--- src/rtl/logic_unit_pkg.sv ---
// Shared definitions for the slice-serial logic unit: op codes and FSM encoding.
// No logic, so no latency.
// No flow control lives here.
package logic_unit_pkg;

    localparam logic [2:0] OP_AND   = 3'b000;
    localparam logic [2:0] OP_OR    = 3'b001;
    localparam logic [2:0] OP_XOR   = 3'b010;
    localparam logic [2:0] OP_NAND  = 3'b011;
    localparam logic [2:0] OP_NOR   = 3'b100;
    localparam logic [2:0] OP_XNOR  = 3'b101;
    localparam logic [2:0] OP_ANDN  = 3'b110;
    localparam logic [2:0] OP_PASSA = 3'b111;

    typedef enum logic [1:0] {
        ST_IDLE = 2'd0,
        ST_RUN  = 2'd1,
        ST_DONE = 2'd2
    } state_t;

endpackage

--- src/rtl/logic_slice.sv ---
// SLICE-bit bitwise op unit, reused once per cycle by the serial datapath.
// Latency: purely combinational.
// Backpressure: none; the caller holds the operands.
module logic_slice
    import logic_unit_pkg::*;
#(
    parameter int SLICE = 4
) (
    input  logic [SLICE-1:0] a_s,
    input  logic [SLICE-1:0] b_s,
    input  logic [2:0]       op,
    output logic [SLICE-1:0] y
);

    always_comb begin
        y = a_s;
        case (op)
            OP_AND:  y = a_s & b_s;
            OP_OR:   y = a_s | b_s;
            OP_XOR:  y = a_s ^ b_s;
            OP_NAND: y = ~(a_s & b_s);
            OP_NOR:  y = ~(a_s | b_s);
            OP_XNOR: y = ~(a_s ^ b_s);
            OP_ANDN: y = a_s & ~b_s;
            default: y = a_s;
        endcase
    end

endmodule

--- src/rtl/logic_unit_serial.sv ---
// Slice-serial bitwise logic unit: one SLICE-bit slice per cycle, zero flag on the result.
// Latency: out_valid rises NUM_SLICES cycles after the accept edge.
// Backpressure: result held in DONE until out_ready; in_ready low whenever busy.
module logic_unit_serial
    import logic_unit_pkg::*;
#(
    parameter int WIDTH = 32,
    parameter int SLICE = 4
) (
    input  logic             clk,
    input  logic             rst,
    input  logic             in_valid,
    output logic             in_ready,
    input  logic [WIDTH-1:0] a,
    input  logic [WIDTH-1:0] b,
    input  logic [2:0]       op,
    output logic             out_valid,
    input  logic             out_ready,
    output logic [WIDTH-1:0] result,
    output logic             zero
);

    localparam int NUM_SLICES = WIDTH / SLICE;
    localparam int IDX_W      = (NUM_SLICES > 1) ? $clog2(NUM_SLICES) : 1;

    if (SLICE < 1 || (WIDTH % SLICE) != 0) begin : g_bad_cfg
        $error("logic_unit_serial: WIDTH must be a non-zero multiple of SLICE");
    end

    state_t                           state_q, state_d;
    logic [NUM_SLICES-1:0][SLICE-1:0] a_q, b_q, res_q;
    logic [2:0]                       op_q;
    logic [IDX_W-1:0]                 idx_q;
    logic                             zacc_q;
    logic [SLICE-1:0]                 y;
    logic                             last;

    assign last = (idx_q == IDX_W'(NUM_SLICES - 1));

    // Operands are stored as slice arrays so the per-cycle mux is a plain index.
    logic_slice #(.SLICE(SLICE)) u_slice (
        .a_s (a_q[idx_q]),
        .b_s (b_q[idx_q]),
        .op  (op_q),
        .y   (y)
    );

    always_comb begin
        state_d   = state_q;
        in_ready  = 1'b0;
        out_valid = 1'b0;
        case (state_q)
            ST_IDLE: begin
                in_ready = ~rst;
                if (in_valid) state_d = ST_RUN;
            end
            ST_RUN: begin
                if (last) state_d = ST_DONE;
            end
            ST_DONE: begin
                out_valid = 1'b1;
                if (out_ready) state_d = ST_IDLE;
            end
            default: state_d = ST_IDLE;
        endcase
    end

    always_ff @(posedge clk) begin
        if (rst) begin
            state_q <= ST_IDLE;
            a_q     <= '0;
            b_q     <= '0;
            op_q    <= '0;
            res_q   <= '0;
            idx_q   <= '0;
            zacc_q  <= 1'b0;
        end else begin
            state_q <= state_d;
            if (state_q == ST_IDLE && in_valid) begin
                a_q    <= a;
                b_q    <= b;
                op_q   <= op;
                idx_q  <= '0;
                zacc_q <= 1'b1;
            end
            if (state_q == ST_RUN) begin
                res_q[idx_q] <= y;
                zacc_q       <= zacc_q & (y == '0);
                if (!last) idx_q <= idx_q + IDX_W'(1);
            end
        end
    end

    assign result = res_q;
    assign zero   = (state_q == ST_DONE) & zacc_q;

endmodule

--- config.mk ---
export PLATFORM = asap7
export DESIGN_NAME = logic_unit_serial
export DESIGN_NICKNAME = d
export VERILOG_FILES = /design/src/rtl/logic_unit_pkg.sv /design/src/rtl/logic_slice.sv /design/src/rtl/logic_unit_serial.sv
export SDC_FILE = /design/constraint.sdc
export NUM_CORES = 1
export LEC_CHECK = 0
export BUFFER_PORTS_ARGS = -buffer_cell BUFx4_ASAP7_75t_R
export CAP_MARGIN = 25
export CORE_MARGIN = 1
export CORE_UTILIZATION = 40
export CORNER = WC
export DETAILED_ROUTE_END_ITERATION = 8
export PLACE_DENSITY_LB_ADDON = 0.12
export SLEW_MARGIN = 20
export SYNTH_ARGS = -nofsm -noshare
export SYNTH_HDL_FRONTEND = slang
export SYNTH_HIERARCHICAL = 1
export SYNTH_MINIMUM_KEEP_SIZE = 0
export SYNTH_SLANG_ARGS = --single-unit
--- constraint.sdc ---
# times in ps, capacitances in fF
create_clock -name clk -period 1412 [get_ports clk]
set_clock_uncertainty 20 [all_clocks]
set_input_delay 141.2 -clock clk [delete_from_list [all_inputs] [get_ports clk]]
set_output_delay 141.2 -clock clk [all_outputs]
set_load 1 [all_outputs]
==> key figures <==
GRT
  • First-pass GRT wire length: 2.43 mm
  • Congestion Overflow GR: 0
  • Largest net degree at the start of global routing: 70
  • Vias in the first global route: 4,925
  • Total GRT Usage: 7.17%

Layout
  • Commonest non-fill, non-tap cell in the layout: OA211x2
  • Layout filler cell count: about 1,000
  • Share of cells above drive strength 1: 48.0%
  • Area Growth Syn to Fin: 5.10%
  • Multi-input gate area: approximately 35 µm²
  • Commonest non-fill, non-tap cells in the layout: OA211x2, BUFx4, DFFHQNx1, NAND2x1, INVx1
  • Register area: 30.6 µm²
  • Diode count: 0
  • Nets@finish: between 700 and 800

Setup path
  • CP Launch Type: flop
  • Worst path arrival time: 841 ps
  • Crit path buffers/inverters: 0
  • Reg-to-reg slack, setup: 634 ps
  • Reg-to-Reg Start: idx_q[2]$_SDFF_PP0_
  • Worst path most repeated cell: OA211x2
  • CP max-delay cell: DFFHQNx1
  • Reg2reg path depth: 9
  • CP delay by family, top: compound AO/OA/AOI/OAI gates
  • Worst setup EP type: flop
  • Required time of the critical path: about 1500 ps
  • Worst reg2reg path endpoint: zacc_q$_SDFFE_PP0P_
  • Crit-path cells: NOR2x1, OA211x2, OR4x1, OA21x2, OA211x2, OA211x2, OR4x1, AO32x1, NOR2x1
  • Critical path peak fanout: 18
  • Worst setup path class: reg2reg
  • CP max stage delay: 173 ps
  • Crit. Startpoint: idx_q[2]$_SDFF_PP0_

Floorplanning
  • FP Rows: 52
  • Top-Level Pins: 106
  • Die area: 266 µm²
  • Starting Density: approximately 41%
  • Die W: 16.3 µm
  • Die Span Y: 16.3 µm
  • Core Footprint: 200 µm²

Hold path
  • Hold path cells: 2
  • Hold Path End: state_q[1]$_SDFFE_PP0P_
  • Hold Crit Start: rst
  • Hold crit path type: in2reg

Synthesis
  • Synth cell types: 27
  • Synth Instances: 684
  • Yosys reg bits: 105
  • Sequential share of the synthesized area: 37.3%
  • Syn Area/Cell: about 0.12 µm²
  • Mapped Area: 82.0 µm²
  • Synth warn: 33
  • Syn Nets: about 760

STA
  • Final min period: 778 ps
  • Setup repair after global routing missed its margin: false
  • Slew margin rel.: between 20% and 30%
  • # setup viols final: 0
  • Sum Neg Setup Slack: 0 ps
  • Slew @ Worst Pin: around 240 ps
  • Final Hold Fails: 0
  • Fmax achieved: 1290 MHz
  • Period utilization: 55.1%
  • Final worst slack: 634 ps
  • Fin. max-slew vios: 0

Pwr
  • PwrDens: 1800 nW/µm²
  • VDD IR max: 0.000591 V
  • Lkg Pwr: 1140 nW

Placed design
  • Pre-CTS setup slack: 636 ps
  • IO buf count: 105
  • DP HPWL: 1.14 mm
  • Gpl congestion: roughly 0.53

Route
  • Drt pass-1 iters: 4
  • Initial DRC count: 168
  • Total wire length after detailed routing: ~1.6 mm
  • Antenna-violating nets left: 0
  • DR DRC count: 0
  • Avg WL per Cell: 2.06 µm
  • Vias per inst: 6.82
  • Vias after detailed routing: 5,203

CTS
  • Root Buffer Master: BUFx4
  • Num CTS Buffers: 9
  • Skew-Pair Late Insertion Delay: 100 ps
  • Max clock buf depth: 2
  • CTS tree: built
  • Post-CTS Hold Fix Bufs: 0
  • Clock transition at path regs: 46 ps
  • CTS resizes: 0
  • H-tree depth: 3
  • CTS sink cnt: roughly 110
  • Postcts setup bufs: 0

Job
  • Maxcap violations: 0

Outcome
  • Outcome: complete, no violations
[registers in the layout (all words and copies together), names as in the netlist]
| signal | cells |
|---|---|
| zacc_q | 1 |
| idx_q | 3 |
| result | 32 |
| state_q | 2 |
| a_q | 32 |
| op_q | 3 |
| b_q | 32 |
[synthesized netlist by cell type]
cell / n / area share (%)
OA211x2: 139 / 20
NOR2x1: 5 / 0.53
AND3x1: 13 / 1.4
AOI21x1: 2 / 0.28
OAI21x1: 4 / 0.57
OR5x1: 4 / 0.57
AO21x1: 10 / 1.1
INVx2: 2 / 0.14
BUFx8: 1 / 0.21
AND4x1: 1 / 0.12
OR2x2: 35 / 3.7
NAND2x1: 102 / 11
AO32x1: 1 / 0.14
BUFx4f: 2 / 0.28
DFFHQNx1: 105 / 37
BUFx12f: 1 / 0.32
OR3x1: 8 / 0.85
OR2x6: 1 / 0.21
INVx1: 78 / 4.2
BUFx6f: 9 / 1.6
OA21x2: 7 / 0.87
AND2x2: 3 / 0.32
BUFx3: 36 / 3.8
OR4x1: 12 / 1.5
BUFx5: 1 / 0.14
BUFx2: 101 / 9.0
AOI211x1: 1 / 0.21
[routing by layer]
metal | global-route usage (%) | wire length, µm
M2 | 16.3 | 655
M6 | 0 | 0
M4 | 2.30 | 105
M5 | 2.98 | 70
M7 | 0 | 0
M3 | 13.6 | 737
[power breakdown]
group / internal (W) / total (W) / switching, W
registers: 0.0000740 / 0.0000771 / 0.00000283
logic: 0.0000164 / 0.0000303 / 0.0000131
clock network: 0.0000244 / 0.0000481 / 0.0000236
total: 0.000115 / 0.000155 / 0.0000396
[per-stage QoR]
stage	cells	util [%]	instance area [µm²]	hold WS [ps]	total power, W
floorplan	684	-	82.0	79.5	0.000110
global placement	747	41.8	83.6	83.6	0.000110
detailed placement	747	41.8	83.6	83.8	0.000110
CTS	763	43.1	86.2	38.1	0.000157
global route	763	43.1	86.2	34.2	0.000160
finish	763	43.1	86.2	43.4	0.000155
[how the worst max path moves through the flow]
stage               slack, ps                  end  depth (start not counted)
finish                    634  zacc_q$_SDFFE_PP0P_                          9
global route              609  zacc_q$_SDFFE_PP0P_                          9
CTS                       637  zacc_q$_SDFFE_PP0P_                          9
detailed placement        636  zacc_q$_SDFFE_PP0P_                          9
global placement          649  zacc_q$_SDFFE_PP0P_                          9
floorplan                 705  zacc_q$_SDFFE_PP0P_                         13
[kinds of logic after synthesis]
group	share of synthesized area [%]
and+or+nand+nor	20.1
AOI/OAI and AO/OA	22.9
buffers and inverters	19.7
DFF	37.3
[worst register-to-register path: cells and delay by family, from the launching register on]
family | cells | stage delay, ps
flip-flops | 1 | 173
AO/OA/AOI/OAI | 5 | 305
AND/OR/NAND/NOR | 4 | 265
[cell type report]
cell class / count / area share, %
flip-flops and latches: 105 / 35.5
multi-input cells: 348 / 40.9
repair buffers: 110 / 12.9
inverters: 80 / 4.14
clock buffers: 13 / 2.45
well taps: 104 / 3.52
clock inverters: 3 / 0.541
Note: power is estimated with default switching activity, not from simulation.
